<file path="config.mk">
export PLATFORM = asap7
export DESIGN_NAME = drp_multi_arbiter
export DESIGN_NICKNAME = d
export VERILOG_FILES = /design/src/rtl/drp_multi_arbiter.sv
export SDC_FILE = /design/constraint.sdc
export NUM_CORES = 1
export LEC_CHECK = 0
export ABC_AREA = 1
export BUFFER_PORTS_ARGS = -buffer_cell BUFx4_ASAP7_75t_R
export CAP_MARGIN = 20
export CORE_AREA = 1.5 1.5 19.5 19.7
export CORNER = TC
export CTS_CLUSTER_SIZE = 30
export DETAILED_ROUTE_END_ITERATION = 8
export DIE_AREA = 0 0 21 21.2
export PLACE_DENSITY = 0.9
export SETUP_SLACK_MARGIN = 2.0
export SYNTH_ARGS = -nofsm -noshare
export SYNTH_HDL_FRONTEND = slang
export SYNTH_SLANG_ARGS = --single-unit
</file>
<file path="constraint.sdc">
# times in ps, capacitances in fF
create_clock -name clk_sys_i -period 350 [get_ports clk_sys_i]
set_input_delay 70 -clock clk_sys_i [delete_from_list [all_inputs] [get_ports clk_sys_i]]
set_output_delay 70 -clock clk_sys_i [all_outputs]
set_load 1 [all_outputs]
</file>
<file path="src/rtl/drp_multi_arbiter.sv">
// ============================================================================
// Module   : drp_multi_arbiter
// Purpose  : Per-GT-channel DRP arbiter. Each channel queues one request per
//            master, grants round-robin, and holds the grant until the GT
//            returns drprdy or a timeout aborts the transaction.
// Options  : `define DRP_ARB_STATS_EN enables the trans_cnt_o / tmo_cnt_o
//            counters; without it those ports are tied to zero.
// Revision : 1.0 - initial release
// ============================================================================
`default_nettype none

module drp_multi_arbiter #(
  parameter int N_CHANNELS     = 2,
  parameter int N_MASTERS      = 2,
  parameter int ADDR_W         = 9,
  parameter int DATA_W         = 16,
  parameter int TIMEOUT_CYCLES = 1023
) (
  input  logic                                  clk_sys_i,
  input  logic                                  rst_n_i,
  input  logic [N_CHANNELS*N_MASTERS-1:0]        m_drpen_i,
  input  logic [N_CHANNELS*N_MASTERS-1:0]        m_drpwe_i,
  input  logic [N_CHANNELS*N_MASTERS*ADDR_W-1:0] m_drpaddr_i,
  input  logic [N_CHANNELS*N_MASTERS*DATA_W-1:0] m_drpdi_i,
  output logic [N_CHANNELS*N_MASTERS-1:0]        m_drprdy_o,
  output logic [N_CHANNELS*N_MASTERS*DATA_W-1:0] m_drpdo_o,
  output logic [N_CHANNELS-1:0]                  gt_drpen_o,
  output logic [N_CHANNELS-1:0]                  gt_drpwe_o,
  output logic [N_CHANNELS*ADDR_W-1:0]           gt_drpaddr_o,
  output logic [N_CHANNELS*DATA_W-1:0]           gt_drpdi_o,
  input  logic [N_CHANNELS-1:0]                  gt_drprdy_i,
  input  logic [N_CHANNELS*DATA_W-1:0]           gt_drpdo_i,
  output logic [N_CHANNELS-1:0]                  busy_o,
  output logic [N_CHANNELS-1:0]                  timeout_o,
  output logic [N_CHANNELS*2-1:0]                err_sticky_o,
  output logic [N_CHANNELS*16-1:0]               trans_cnt_o,
  output logic [N_CHANNELS*8-1:0]                tmo_cnt_o
);

  localparam int              PTR_W    = (N_MASTERS > 1) ? $clog2(N_MASTERS) : 1;
  localparam logic [PTR_W-1:0] PTR_LAST = PTR_W'(N_MASTERS - 1);
  localparam logic [15:0]     TMO_LAST = 16'(TIMEOUT_CYCLES - 1);

  typedef enum logic [0:0] {
    ST_IDLE = 1'b0,
    ST_WAIT = 1'b1
  } state_t;

  generate
    for (genvar c = 0; c < N_CHANNELS; c++) begin : g_chan

      state_t                state;
      state_t                state_nxt;
      logic [N_MASTERS-1:0]  strobe;
      logic [N_MASTERS-1:0]  pend;
      logic [N_MASTERS-1:0]  ovf_hit;
      logic [N_MASTERS-1:0]  req_we;
      logic [ADDR_W-1:0]     req_addr [N_MASTERS];
      logic [DATA_W-1:0]     req_di   [N_MASTERS];
      logic [PTR_W-1:0]      ptr;
      logic [PTR_W-1:0]      sel;
      logic                  found;
      logic                  issue;
      logic                  done_rdy;
      logic                  done_tmo;
      logic [15:0]           tmo_cnt;
      logic                  en_q;
      logic                  we_q;
      logic [ADDR_W-1:0]     addr_q;
      logic [DATA_W-1:0]     di_q;
      logic                  timeout_q;
      logic                  err_tmo;
      logic                  err_ovf;
      logic [DATA_W-1:0]     gt_do;

      assign strobe = m_drpen_i[c*N_MASTERS +: N_MASTERS];
      assign gt_do  = gt_drpdo_i[c*DATA_W +: DATA_W];

      // Per-master request slot and completion outputs
      for (genvar m = 0; m < N_MASTERS; m++) begin : g_mst
        localparam int S = c*N_MASTERS + m;

        logic              pend_r;
        logic              we_r;
        logic [ADDR_W-1:0] addr_r;
        logic [DATA_W-1:0] di_r;
        logic              rdy_r;
        logic [DATA_W-1:0] do_r;
        logic              hit;

        assign hit        = (ptr == PTR_W'(m));
        assign ovf_hit[m] = strobe[m] & pend_r;

        // Capture a request into the free slot; retire it and answer the master on completion
        always_ff @(posedge clk_sys_i) begin
          if (!rst_n_i) begin
            pend_r <= 1'b0;
            we_r   <= 1'b0;
            addr_r <= '0;
            di_r   <= '0;
            rdy_r  <= 1'b0;
            do_r   <= '0;
          end else begin
            rdy_r <= 1'b0;
            if (hit && (done_rdy || done_tmo)) begin
              pend_r <= 1'b0;
              rdy_r  <= 1'b1;
              do_r   <= done_rdy ? gt_do : '0;
            end
            // A strobe into an occupied slot is dropped; the first request stays
            if (strobe[m] && !pend_r) begin
              pend_r <= 1'b1;
              we_r   <= m_drpwe_i[S];
              addr_r <= m_drpaddr_i[S*ADDR_W +: ADDR_W];
              di_r   <= m_drpdi_i[S*DATA_W +: DATA_W];
            end
          end
        end

        assign pend[m]     = pend_r;
        assign req_we[m]   = we_r;
        assign req_addr[m] = addr_r;
        assign req_di[m]   = di_r;

        assign m_drprdy_o[S]                  = rdy_r;
        assign m_drpdo_o[S*DATA_W +: DATA_W]  = do_r;
      end

      // Round-robin search: first pending master after the last granted one, with wrap
      always_comb begin
        logic [PTR_W-1:0] idx;
        found = 1'b0;
        sel   = ptr;
        idx   = ptr;
        for (int i = 0; i < N_MASTERS; i++) begin
          idx = (idx == PTR_LAST) ? '0 : idx + PTR_W'(1);
          if (!found && pend[idx]) begin
            found = 1'b1;
            sel   = idx;
          end
        end
      end

      // FSM state register
      always_ff @(posedge clk_sys_i) begin
        if (!rst_n_i) begin
          state <= ST_IDLE;
        end else begin
          state <= state_nxt;
        end
      end

      // FSM next state and transaction events; GT rdy wins over a same-cycle timeout
      always_comb begin
        state_nxt = state;
        issue     = 1'b0;
        done_rdy  = 1'b0;
        done_tmo  = 1'b0;
        case (state)
          ST_IDLE: begin
            if (found) begin
              issue     = 1'b1;
              state_nxt = ST_WAIT;
            end
          end
          ST_WAIT: begin
            if (gt_drprdy_i[c]) begin
              done_rdy  = 1'b1;
              state_nxt = ST_IDLE;
            end else if (tmo_cnt == TMO_LAST) begin
              done_tmo  = 1'b1;
              state_nxt = ST_IDLE;
            end
          end
          default: state_nxt = ST_IDLE;
        endcase
      end

      // GT-side outputs, grant pointer, timeout counter and sticky errors
      always_ff @(posedge clk_sys_i) begin
        if (!rst_n_i) begin
          en_q      <= 1'b0;
          we_q      <= 1'b0;
          addr_q    <= '0;
          di_q      <= '0;
          ptr       <= PTR_LAST;
          tmo_cnt   <= '0;
          timeout_q <= 1'b0;
          err_tmo   <= 1'b0;
          err_ovf   <= 1'b0;
        end else begin
          en_q      <= issue;
          timeout_q <= done_tmo;
          if (issue) begin
            we_q    <= req_we[sel];
            addr_q  <= req_addr[sel];
            di_q    <= req_di[sel];
            ptr     <= sel;
            tmo_cnt <= '0;
          end else if (state == ST_WAIT) begin
            tmo_cnt <= tmo_cnt + 16'd1;
          end
          if (done_tmo) begin
            err_tmo <= 1'b1;
          end
          if (|ovf_hit) begin
            err_ovf <= 1'b1;
          end
        end
      end

      assign gt_drpen_o[c]                   = en_q;
      assign gt_drpwe_o[c]                   = we_q;
      assign gt_drpaddr_o[c*ADDR_W +: ADDR_W] = addr_q;
      assign gt_drpdi_o[c*DATA_W +: DATA_W]   = di_q;
      assign busy_o[c]                       = (state == ST_WAIT);
      assign timeout_o[c]                    = timeout_q;
      assign err_sticky_o[c*2 +: 2]          = {err_ovf, err_tmo};

`ifdef DRP_ARB_STATS_EN
      logic [15:0] trans_q;
      logic [7:0]  tmoc_q;

      // Completion counter wraps; timeout counter saturates
      always_ff @(posedge clk_sys_i) begin
        if (!rst_n_i) begin
          trans_q <= '0;
          tmoc_q  <= '0;
        end else begin
          if (done_rdy || done_tmo) begin
            trans_q <= trans_q + 16'd1;
          end
          if (done_tmo && (tmoc_q != 8'hFF)) begin
            tmoc_q <= tmoc_q + 8'd1;
          end
        end
      end

      assign trans_cnt_o[c*16 +: 16] = trans_q;
      assign tmo_cnt_o[c*8 +: 8]     = tmoc_q;
`else
      assign trans_cnt_o[c*16 +: 16] = '0;
      assign tmo_cnt_o[c*8 +: 8]     = '0;
`endif

    end
  endgenerate

endmodule

`default_nettype wire
</file>
## After elaboration in Yosys (flattened, before gate mapping)

Index checks and enable logic that the tools add are counted.

| cells by class | value |
|---|---|
| $add $sub $neg | 6 |
| order comparisons | 8 |
| equal/unequal tests | 2 |
| multiplexer cells | 70 |
| bitwise logic cells | 11 |
| reduce and logical (&&, ||, !) cells | 26 |

Operators with widths:

| operator | number |
|---|---|
| two-way mux 16 bit | 8 |
| two-way mux 1 bit | 54 |
| two-way mux 9 bit | 6 |
| adder 16 x 1 -> 16 bit (second input constant) | 2 |
| equality test 16 x 10 -> 1 bit (second input constant) | 2 |
| less-than comparator 1 x 2 -> 1 bit (second input constant) | 6 |
| logical AND 1 bit | 10 |
| nonzero test 2 bit | 4 |
| OR reduction 2 bit | 4 |
| zero test 1 bit | 6 |
| inverter 1 bit | 5 |
| adder 1 bit (second input constant) | 4 |
| bitwise AND 1 bit | 4 |
| >= comparator 2 bit (second input constant) | 2 |
| inverter 1 -> 2 bit | 2 |
| one-hot mux 1 bit (2 select lines) | 2 |
| logical OR 1 bit | 2 |

| storage, ports and cells | value |
|---|---|
| flip-flop bits (word level) | 272 |
| input port bits | 144 |
| output and inout bits | 178 |
| word-level logic and storage cells | 167 |

## Depth between registers and ports, before layout

Gate-level depths: netlist of run 1.

| logic depth | value |
|---|---|
| word-level depth | 12 |
| gate-level depth with buffers | 9 |
| mapped depth without buffers | 8 |

## Least setup slack after synthesis of run 1

No wires, ideal clock.

| timing path | value |
|---|---|
| path type | reg-to-reg |
| start point | reg g_chan[1].tmo_cnt[13] |
| end point | reg g_chan[1].g_mst[0].do_r[10] |
| setup time | 21.5 ps |
| data arrival time | 248.3 ps |
| data required time | 328.5 ps |
| setup slack | 80.2 ps |
| cell stages (with the launch flop) | 9 |
| buffers on the path | 1 |
| clock period less this slack | 269.8 ps |
| cells stage by stage | DFFHQNx1 -> NAND2x1 -> NOR2x1 -> NAND2x2 -> NOR2x2 -> OAI21x1 -> BUFx6f -> OAI21x1 -> AOI21x1 |

| on the way | value |
|---|---|
| cells in the longest elaborated chain, start to end | 6 |

RTL lines:

| element | line | text |
|---|---|---|
| from (decl) | 66 | `logic [15:0] tmo_cnt;` |
| from (signal assigned) | 201 | `tmo_cnt <= tmo_cnt + 16'd1;` |
| equality test 16 x 10 -> 1 bit | 170 | `end else if (tmo_cnt == TMO_LAST) begin` |
| two-way mux 1 bit | 170 |  |
| two-way mux 1 bit | 167 | `if (gt_drprdy_i[c]) begin` |
| two-way mux 1 bit | 159 | `case (state)` |
| logical OR 1 bit | 105 | `if (hit && (done_rdy \|\| done_tmo)) begin` |
| logical AND 1 bit | 105 |  |
| to (signal assigned) | 108 | `do_r <= done_rdy ? gt_do : '0;` |
| to (decl) | 88 | `logic [DATA_W-1:0] do_r;` |

Every way passes these cells.
A chain may end at the register's enable or synchronous reset.

## Worst setup path after layout of run 1

| timing path | value |
|---|---|
| start point | reg g_chan[1].state |
| end point | out busy_o[1] |

RTL lines:

| element | line | text |
|---|---|---|
| from (decl) | 52 | `state_t state;` |
| from (signal assigned) | 149 | `state <= state_nxt;` |
| to (decl) | 33 | `output logic [N_CHANNELS-1:0] busy_o,` |

No word-level cell between the ends.

==> results of run 1 <==
-- placed cells by master, fill, tap and decap left out, drive strengths merged --
master	n
OR3	69
BUF	352
AOI22	2
OA211	106
AO32	52
OA21	9
AOI21	75
NAND2	248
AND2	10
INV	196
AO21	10
OR2	1
NAND3	4
TIELO	48
NOR2	37
OAI21	80
DFFHQN	272
AOI211	2
AO22	2
AND3	17
NOR3	6
-- area by class of cell --
class,count,area [sq um]
flip-flops and latches,272,79.3
repair buffers,297,30.4
multi-input cells,730,75.5
fillers,1542,113
well taps,132,3.85
clock buffers,55,7.87
inverters,195,8.69
tie cells,48,2.10
clock inverters,1,0.0729
-- kinds of logic after synthesis --
logic type,Yosys count
AOI/OAI and AO/OA,338
buffers and inverters,351
DFF,272
other,1
and+or+nand+nor,392
-- final timing paths --
kind	startpoint	end	slack, ps
worst max-delay path	g_chan[1].state	busy_o[1]	49
worst min-delay path	m_drpaddr_i[29]	g_chan[1].g_mst[1].addr_r[2]	17
worst max register to register	g_chan[0].tmo_cnt[5]	g_chan[0].g_mst[1].do_r[9]	68
worst min register to register	g_chan[0].tmo_cnt[7]	g_chan[0].tmo_cnt[7]	54
-- power by group through the flow --
stage | sequential [W] | clock, W | combinational, W
6_report | 0.00105 | 0.000731 | 0.000386
4_1_cts | 0.00105 | 0.000737 | 0.000387
2_1_floorplan | 0.00108 | 0 | 0.000286
3_5_place_dp | 0.00108 | 0 | 0.000385
5_1_grt | 0.00105 | 0.000770 | 0.000406
3_3_place_gp | 0.00108 | 0 | 0.000381
-- registers in the layout (all words and copies together) (netlist names) --
register / flops
g_chan.g_mst.di_r: 64
g_chan.g_mst.do_r: 64
g_chan.g_mst.addr_r: 36
g_chan.di_q: 32
g_chan.tmo_cnt: 32
g_chan.addr_q: 18
g_chan.g_mst.pend_r: 4
g_chan.g_mst.rdy_r: 4
g_chan.g_mst.we_r: 4
g_chan.en_q: 2
g_chan.err_ovf: 2
g_chan.err_tmo: 2
g_chan.g_mst.hit: 2
g_chan.state: 2
g_chan.timeout_q: 2
g_chan.we_q: 2
-- stage by stage --
step           power [W]  utilization, %
3_5_place_dp     0.00147            62.4
4_1_cts          0.00218            64.9
3_3_place_gp     0.00146            62.4
6_report         0.00217            64.9
5_1_grt          0.00223            64.9
2_1_floorplan    0.00136               -
-- critical path: cells and delay by family (launching register included) --
family / cells / cell delay [ps]
buffers and inverters: 2 / 61
flip-flops: 1 / 76
-- per-layer routing --
metal | GRT usage, % | vias to the layer above | part of all wire, %
M2 | 20.5 | 6356 | 33
M5 | 3.83 | 0 | 6.5
M4 | 4.27 | 244 | 13
M6 | 0 | 0 | 0
M1 | - | 4777 | -
M3 | 19.5 | 810 | 47
M7 | 0 | - | 0
==> summary.txt, run 1 <==
Run status
  – Status: completed

Timing
  – Max Clock Freq: 3330 MHz
  – Unrepaired setup endpoints after global routing: false
  – Final hold slack: 17.4 ps
  – Setup slack after layout: 49.4 ps
  – Tcrit/Tclk final: 85.9%
  – Min cycle time layout: 301 ps
  – Slew headroom: 28.5%
  – Clock skew: 6.84 ps
  – Final Hold Viols: 0
  – Sum Neg Setup Slack: 0 ps
  – Final setup viols: 0
  – Final Max Slew Viols: 0
  – Worst slew pin tran: 229 ps

Synthesis
  – Area share of fa/ha/maj cells after synthesis: 0%
  – Post-synthesis simple-gate area fraction: 20.7%
  – Synthesized netlist cell count: 1354
  – Syn Std Cell Area: 176 sq um
  – Top cell type's share of synthesized area: 45.2%
  – Most common cell in the netlist: DFFHQNx1
  – Synth area leaders: DFFHQNx1 (45%), NAND2x1 (12%), OA211x2 (7.0%), BUFx2 (5.8%), OAI21x1 (5.3%)
  – Count of different cell masters after synthesis: 30
  – Sequential share of the synthesized area: 45.2%
  – Synth warn: 1
  – Xor and xnor area share after synthesis: 0%
  – Main combinational cell family by area after synthesis: compound AO/OA/AOI/OAI gates
  – Post-synth top cells: DFFHQNx1 (272), NAND2x1 (241), INVx1 (189), BUFx2 (139), OA211x2 (106)
  – Predominant post-synthesis flop cell: DFFHQNx1
  – Flops & latches, synth: 272
  – Async set or reset register ratio after synthesis: 0%
  – Compound-gate portion of the synthesized area: 22.3%
  – Area leader, netlist: DFFHQNx1
  – Syn_area_per_cell: 0.130 sq um

Drt
  – M4 wire length: 480 um
  – # DRC: 0
  – Via count: 12187
  – WL M3: 1.76 mm
  – Final WL: 3.73 mm
  – M2 wire length: 1.25 mm
  – Drt first pass iters: 4
  – Vias per cell: 7.04
  – Detailed Route Iter0 Violations: 270
  – Drt wl/cell: 2.16 um
  – Number of routed nets with antenna violations: 0

Pwr
  – Switching Power: 0.000560 W
  – Sequential fraction of design power: 48.5%
  – Gate power share: 17.8%
  – Leakage: 189 nW
  – Peak supply drop: 3.18 mV
  – Internal: 0.00161 W
  – Power Dens Cells: 10400 nW/um^2
  – Clk pwr share: 33.7%
  – Sw Share: 25.8%

Finish
  – Nets: 1722
  – Layout Cells excl Fill: 1730
  – Share of layout cells above drive strength 1: 31.6%
  – Final Instance Area: 208 sq um
  – Inserted Diodes: 0
  – Layout Area Growth over Synthesis: 18.4%

Job
  – Max Cap Viol: 0

Clock tree
  – Post-CTS setup buffers: 0
  – # resized after CTS: 0
  – CTS root buf: BUFx4
  – TritonCTS buffer count: 34
  – Clk slew on worst S/H paths: 15 ps
  – Max clock buf depth: 3
  – CTS H-tree depth: 2
  – CTS Sinks: 272
  – TritonCTS clock tree: done
  – CTS Hold Bufs: 0
  – Worst-skew pair later-pin latency: 93 ps

Setup path
  – CP max FO: 5
  – CP max-delay cell: DFFHQNx1
  – CP Class: flip-flop to output pin
  – Crit path DAT: 231 ps
  – Startpoint types: flip-flop
  – Worst EP required: 280 ps
  – Setup crit end kind: output pin
  – CP cell instances: INVx2 > BUFx4
  – R2r worst-path depth: 8
  – Max incr delay on CP: 76 ps

Place
  – Port Buffers: 273
  – Placed inst area: 200 sq um
  – Setup slack at placement: 77.7 ps
  – HPWL Detailed: 2.73 mm
  – GP Congestion: 0.561
  – Placed Instances: 1674

Die
  – Initial Utilization: 54.8%
  – FP Rows: 66
  – Die Y: 21.2 um
  – Core box area: 320 sq um
  – Io pins: 322
  – Chip Width: 21 um
  – Die ar.: 445 sq um

Global route
  – First-pass GRT wire length: 5.77 mm
  – Largest net degree at the start of global routing: 87
  – Total GRT Usage: 9.81%
  – Vias in the first global route: 11306
  – Total gr overflow: 0

Worst hold path
  – HP Class: input pin to flip-flop
  – Hold path depth: 2
Power figures use the tool's default switching activity.
==> inputs of run 2 (changes only) <==
--- a/config.mk
+++ b/config.mk
@@ -14,6 +14,7 @@
 export DETAILED_ROUTE_END_ITERATION = 8
 export DIE_AREA = 0 0 21 21.2
 export PLACE_DENSITY = 0.9
+export RECOVER_POWER = 50
 export SETUP_SLACK_MARGIN = 2.0
 export SYNTH_ARGS = -nofsm -noshare
 export SYNTH_HDL_FRONTEND = slang
==> summary.txt, run 2 (synthesis results as in run 1) <==
Setup path
  – Max incr delay on CP: 105 ps (+29 ps)
  – CP cell instances: NAND2x1 > BUFx2 > NAND2x1 > OA211x2
  – Crit path DAT: 390 ps (+159 ps)
  – Startpoint types: flip-flop
  – CP max FO: 48 (+43)
  – Worst EP required: 431 ps (+151 ps)
  – Worst path depth: 4 (+2)
  – Bufs and invs on worst path: 1 (-1)
  – CP Class: flip-flop to flip-flop
  – Crit-path leading delay family: buffers and inverters
  – Setup crit end kind: flip-flop
  – Crit path top cell by count: NAND2x1
  – R2r worst-path depth: 4 (-4)
  – CP max-delay cell: BUFx2

Drt
  – Final WL: 3.74 mm (+0.19%)
  – Drt wl/cell: 2.16 um (+0.19%)
  – Drt first pass iters: 4 (unchanged)
  – Via count: 12174 (-0.11%)
  – Detailed Route Iter0 Violations: 261 (-3.3%)
  – Number of routed nets with antenna violations: 0 (unchanged)
  – Vias per cell: 7.04 (-0.11%)
  – # DRC: 0 (unchanged)

Global route
  – First-pass GRT wire length: 5.77 mm (unchanged)
  – M3 Use GR: 19.5% (unchanged)
  – Total gr overflow: 0 (unchanged)
  – Vias in the first global route: 11306 (unchanged)
  – Grt M4 use: 4.27% (unchanged)
  – Largest net degree at the start of global routing: 87 (unchanged)
  – M2 GRT Util: 20.5% (unchanged)
  – Total GRT Usage: 9.81% (unchanged)
  – Layer with the highest usage: M2

Die
  – FP Rows: 66 (unchanged)
  – Die Y: 21.2 um (unchanged)
  – Io pins: 322 (unchanged)
  – Initial Utilization: 54.8% (unchanged)
  – Core box area: 320 sq um (unchanged)
  – Die ar.: 445 sq um (unchanged)
  – Chip Width: 21 um (unchanged)

Pwr
  – Gate power share: 17.8% (about the same)
  – Power Dens Cells: 10500 nW/um^2 (+0.36%)
  – Peak supply drop: 3.16 mV (-0.88%)
  – Sequential fraction of design power: 48.5% (about the same)
  – Sw Share: 25.8% (about the same)
  – Internal: 0.00161 W (about the same)
  – Leakage: 188 nW (-0.53%)
  – Clk pwr share: 33.7% (about the same)
  – Switching Power: 0.000560 W (about the same)

Timing
  – Clock skew: 6.95 ps (+0.117 ps)
  – Sum Neg Setup Slack: 0 ps (unchanged)
  – Unrepaired setup endpoints after global routing: false
  – Final setup viols: 0 (unchanged)
  – Worst slew pin tran: 250 ps (+20.7 ps)
  – Setup slack after layout: 41.4 ps (-8.03 ps)
  – Final Max Slew Viols: 0 (unchanged)
  – Min cycle time layout: 309 ps (+8.03 ps)
  – Tcrit/Tclk final: 88.2% (+2.3 points)
  – Max Clock Freq: 3240 MHz (-2.6%)
  – Slew headroom: 22.0% (-6.5 points)
  – Final Hold Viols: 0 (unchanged)

Clock tree
  – CTS Sinks: 272 (unchanged)
  – Post-CTS setup buffers: 0 (unchanged)
  – CTS H-tree depth: 2 (unchanged)
  – TritonCTS buffer count: 34 (unchanged)
  – Max clock buf depth: 3 (unchanged)
  – CTS root buf: BUFx4
  – CTS Hold Bufs: 0 (unchanged)
  – # resized after CTS: 0 (unchanged)
  – Clk slew on worst S/H paths: 15 ps (about the same)
  – Worst-skew pair later-pin latency: 93 ps (about the same)
  – TritonCTS clock tree: done

Finish
  – Inserted Diodes: 0 (unchanged)
  – Most common cell after layout, fill and taps aside: BUFx4
  – Most frequent cells in the layout: BUFx4 (278), DFFHQNx1 (272), NAND2x1 (241), INVx1 (186), OA211x2 (106)
  – Share of layout cells above drive strength 1: 31.4% (-0.19 points)
  – Layout Area Growth over Synthesis: 18.0%
  – Nets: 1722 (unchanged)
  – Final Instance Area: 207 sq um (-0.32%)
  – Final core utilization: 64.7% (-0.20 points)
  – Top flop regs: g_chan.g_mst.di_r (64), g_chan.g_mst.do_r (64), g_chan.g_mst.addr_r (36)

Place
  – Port Buffers: 273 (unchanged)
  – Placed inst area: 200 sq um (unchanged)
  – GP Congestion: 0.561 (unchanged)
  – Setup slack at placement: 77.7 ps (unchanged)
  – HPWL Detailed: 2.73 mm (unchanged)

Job
  – Max Cap Viol: 0 (unchanged)

Worst hold path
  – Hold path depth: 2 (unchanged)
  – HP Class: input pin to flip-flop

Run status
  – Status: completed
run 2: metal layers:
metal	up-vias	wire, um
M1	4778	-
M2	6333	1250
M3	818	1760
M4	245	484
M5	0	245
M6	0	0
M7	-	0
run 2: final cells by class:
type | count | area [sq um]
tie | 48 | 2.10
fill | 1552 | 113
timing repair buffer | 297 | 30.1
multi-input combinational | 730 | 75.2
sequential | 272 | 79.3
clock inverter | 1 | 0.0729
inverter | 195 | 8.69
clock buffer | 55 | 7.87
tap | 132 | 3.85
run 2: path summary, 6_finish.rpt:
kind | slack (ps) | endpoint | from
setup / recovery | 41 | g_chan[1].g_mst[0].di_r[2] | g_chan[1].g_mst[0].pend_r
hold / removal | 17 | g_chan[0].g_mst[1].di_r[1] | m_drpdi_i[17]
setup reg to reg | 41 | g_chan[1].g_mst[0].di_r[2] | g_chan[1].g_mst[0].pend_r
hold reg to reg | 54 | g_chan[0].tmo_cnt[7] | g_chan[0].tmo_cnt[7]
run 2: power groups by stage:
stage	Sequential, W	Combinational, W	Clock (W)
after global placement	0.00108	0.000381	0
final	0.00105	0.000386	0.000731
after CTS	0.00105	0.000387	0.000737
after global routing	0.00105	0.000406	0.000770
after detailed placement	0.00108	0.000385	0
after floorplan	0.00108	0.000286	0
run 2: per-stage QoR:
step / instances / power, W / hold slack [ps]
floorplan: 1401 / 0.00136 / 52.3
finish: 1730 / 0.00217 / 17.4
global placement: 1674 / 0.00146 / 53.5
global route: 1730 / 0.00223 / 10.2
detailed placement: 1674 / 0.00147 / 54.6
CTS: 1730 / 0.00218 / 12.7
==> inputs of run 3 (changes only) <==
--- a/config.mk
+++ b/config.mk
@@ -8,11 +8,13 @@
 export ABC_AREA = 1
 export BUFFER_PORTS_ARGS = -buffer_cell BUFx4_ASAP7_75t_R
 export CAP_MARGIN = 20
-export CORE_AREA = 1.5 1.5 19.5 19.7
+export CELL_PAD_IN_SITES_DETAIL_PLACEMENT = 1
+export CELL_PAD_IN_SITES_GLOBAL_PLACEMENT = 1
+export CORE_AREA = 1.5 1.5 21.9 22.1
 export CORNER = TC
 export CTS_CLUSTER_SIZE = 30
 export DETAILED_ROUTE_END_ITERATION = 8
-export DIE_AREA = 0 0 21 21.2
+export DIE_AREA = 0 0 23.4 23.6
 export PLACE_DENSITY = 0.9
 export RECOVER_POWER = 50
 export SETUP_SLACK_MARGIN = 2.0
==> summary.txt, run 3 (synthesis results as in run 1) <==
Clock tree
  – Post-CTS setup buffers: 0 (unchanged)
  – CTS H-tree depth: 2 (unchanged)
  – TritonCTS buffer count: 35 (+2.9%)
  – CTS Sinks: 272 (unchanged)
  – CTS Hold Bufs: 0 (unchanged)
  – # resized after CTS: 0 (unchanged)
  – Clk slew on worst S/H paths: 16 ps (about the same)
  – CTS root buf: BUFx4
  – TritonCTS clock tree: done
  – Max clock buf depth: 3 (unchanged)
  – Worst-skew pair later-pin latency: 98 ps (+5 ps)

Drt
  – # DRC: 0 (unchanged)
  – Drt wl/cell: 2.38 um (+9.8%)
  – Drt first pass iters: 4 (unchanged)
  – Detailed Route Iter0 Violations: 207 (-21%)
  – Number of routed nets with antenna violations: 0 (unchanged)
  – Vias per cell: 6.96 (-1.1%)
  – Via count: 12223 (+0.40%)
  – Final WL: 4.17 mm (+11%)

Pwr
  – Power Dens Cells: 10900 nW/um^2 (+4.0%)
  – Switching Power: 0.000582 W (+3.9%)
  – Leakage: 191 nW (+1.3%)
  – Clk pwr share: 36.7% (+3.0 points)
  – Gate power share: 17.2% (-0.6 points)
  – Peak supply drop: 3.77 mV (+20%)
  – Sequential fraction of design power: 46.1% (-2.4 points)
  – Internal: 0.00170 W (+5.6%)
  – Sw Share: 25.5% (-0.32 points)

Global route
  – Largest net degree at the start of global routing: 76 (-13%)
  – First-pass GRT wire length: 6.51 mm (+13%)
  – Vias in the first global route: 12005 (+6.2%)
  – Total GRT Usage: 9.00% (-0.80 points)
  – Total gr overflow: 0 (unchanged)

Setup path
  – CP max FO: 36 (-25%)
  – CP Class: flip-flop to flip-flop
  – Crit path top cell by count: OAI21x1
  – Setup crit end kind: flip-flop
  – Max incr delay on CP: 74 ps (-32 ps)
  – Startpoint types: flip-flop
  – CP max-delay cell: DFFHQNx1
  – Worst reg2reg path startpoint: g_chan[0].tmo_cnt[5]
  – CP cell instances: NOR2x2 > AND2x2 > NAND2x2 > NOR2x1 > OAI21x1 > BUFx3 > OAI21x1 > AOI21x1
  – RR Endpoint: g_chan[0].g_mst[0].do_r[8]
  – R2r worst-path depth: 8 (+4)
  – Crit path DAT: 398 ps (+8 ps)
  – Worst EP required: 429 ps (-3 ps)
  – Reg2Reg Setup Slack: 30 ps (-11 ps)

Timing
  – Final Hold Viols: 0 (unchanged)
  – Slew headroom: 20.3% (-1.7 points)
  – Sum Neg Setup Slack: 0 ps (unchanged)
  – Setup slack after layout: 30.4 ps (-11.0 ps)
  – Final Max Slew Viols: 0 (unchanged)
  – Unrepaired setup endpoints after global routing: false
  – Final setup viols: 0 (unchanged)
  – Min cycle time layout: 320 ps (+11.0 ps)
  – Clock skew: 6.63 ps (-0.321 ps)
  – Tcrit/Tclk final: 91.3% (+3.1 points)
  – Worst slew pin tran: 255 ps (+5.46 ps)
  – Max Clock Freq: 3130 MHz (-3.4%)

Place
  – HPWL Detailed: 3.03 mm (+11%)
  – Setup slack at placement: 80.8 ps (+3.08 ps)
  – Port Buffers: 273 (unchanged)
  – GP Congestion: 0.543 (-3.1%)

Finish
  – Nets: 1726 (+0.23%)
  – Share of layout cells above drive strength 1: 31.8% (+0.40 points)
  – Filler cell count: 2727 (+76%)
  – Most frequent cells in the layout: BUFx4 (278), DFFHQNx1 (271), NAND2x1 (242), INVx1 (187), OA211x2 (106)
  – Most common cell after layout, fill and taps aside: BUFx4
  – Layout Area Growth over Synthesis: 19.3%
  – Top flop regs: g_chan.g_mst.di_r (64), g_chan.g_mst.do_r (64), g_chan.g_mst.addr_r (36)
  – Final core utilization: 50.8% (-14 points)
  – Inserted Diodes: 0 (unchanged)

Worst hold path
  – Hold path depth: 3 (+1)
  – Hold_sp: m_drpen_i[1]
  – HP Class: input pin to flip-flop
  – Hold endpoint: g_chan[0].g_mst[1].pend_r

Die
  – Core box area: 412 sq um (+29%)
  – Die ar.: 552 sq um (+24%)
  – Chip Width: 23.4 um (+11%)
  – FP Rows: 75 (+14%)
  – Initial Utilization: 42.6% (-12 points)
  – Io pins: 322 (unchanged)
  – Die Y: 23.6 um (+11%)

Job
  – Max Cap Viol: 0 (unchanged)

Run status
  – Status: completed
[run 3: changes by cell type in the layout (fill, tap and decap cells not counted), sizes merged]
cell	previous run	this run
BUF	352	360
[run 3: cell type report]
class,instances,area (sq um),area share [%]
clock inverter,1,0.0729,0.0348
timing repair buffer,300,30.4,14.5
sequential,272,79.3,37.9
clock buffer,60,9.33,4.45
tap,150,4.37,2.09
multi-input combinational,730,75.3,35.9
tie,48,2.10,1.00
inverter,195,8.68,4.14
[run 3: metrics by stage]
| step | power [W] | cell area, sq um | hold WS (ps) | instances |
|---|---|---|---|---|
| after floorplan | 0.00136 | 178 | 52.3 | 1401 |
| final | 0.00228 | 210 | 9.20 | 1756 |
| after global routing | 0.00235 | 210 | -1.12 | 1756 |
| after detailed placement | 0.00147 | 201 | 55.1 | 1692 |
| after CTS | 0.00230 | 210 | 4.18 | 1753 |
| after global placement | 0.00147 | 201 | 54.4 | 1692 |
[run 3: metal layers]
| metal | global-route usage [%] | wire length (um) |
|---|---|---|
| M7 | 0 | 0 |
| M3 | 17.8 | 1940 |
| M6 | 0 | 0 |
| M4 | 4.24 | 412 |
| M5 | 3.50 | 291 |
| M2 | 18.6 | 1530 |
[run 3: how the worst max path moves through the flow]
| stage | from | to | slack, ps |
|---|---|---|---|
| 4_1_cts | g_chan[1].state | busy_o[1] | 37 |
| 2_1_floorplan | g_chan[1].tmo_cnt[13] | g_chan[1].g_mst[0].do_r[10] | 80 |
| 6_report | g_chan[0].tmo_cnt[5] | g_chan[0].g_mst[0].do_r[8] | 30 |
| 3_3_place_gp | g_chan[0].tmo_cnt[5] | g_chan[0].g_mst[1].do_r[6] | 85 |
| 3_5_place_dp | g_chan[0].tmo_cnt[5] | g_chan[0].g_mst[1].do_r[3] | 81 |
| 5_1_grt | g_chan[0].tmo_cnt[5] | g_chan[0].g_mst[0].do_r[10] | 19 |
[run 3: power groups by stage]
stage | clock (W) | combinational (W) | sequential, W
global placement | 0 | 0.000389 | 0.00108
detailed placement | 0 | 0.000394 | 0.00108
finish | 0.000837 | 0.000392 | 0.00105
CTS | 0.000849 | 0.000396 | 0.00105
global route | 0.000882 | 0.000415 | 0.00105
floorplan | 0 | 0.000286 | 0.00108
[run 3: critical path, delay by kind of cell, from the launching register on]
family	cells	cell delay, ps
and+or+nand+nor	4	81
buffers and inverters	1	58
AOI/OAI and AO/OA	3	57
DFF	1	74
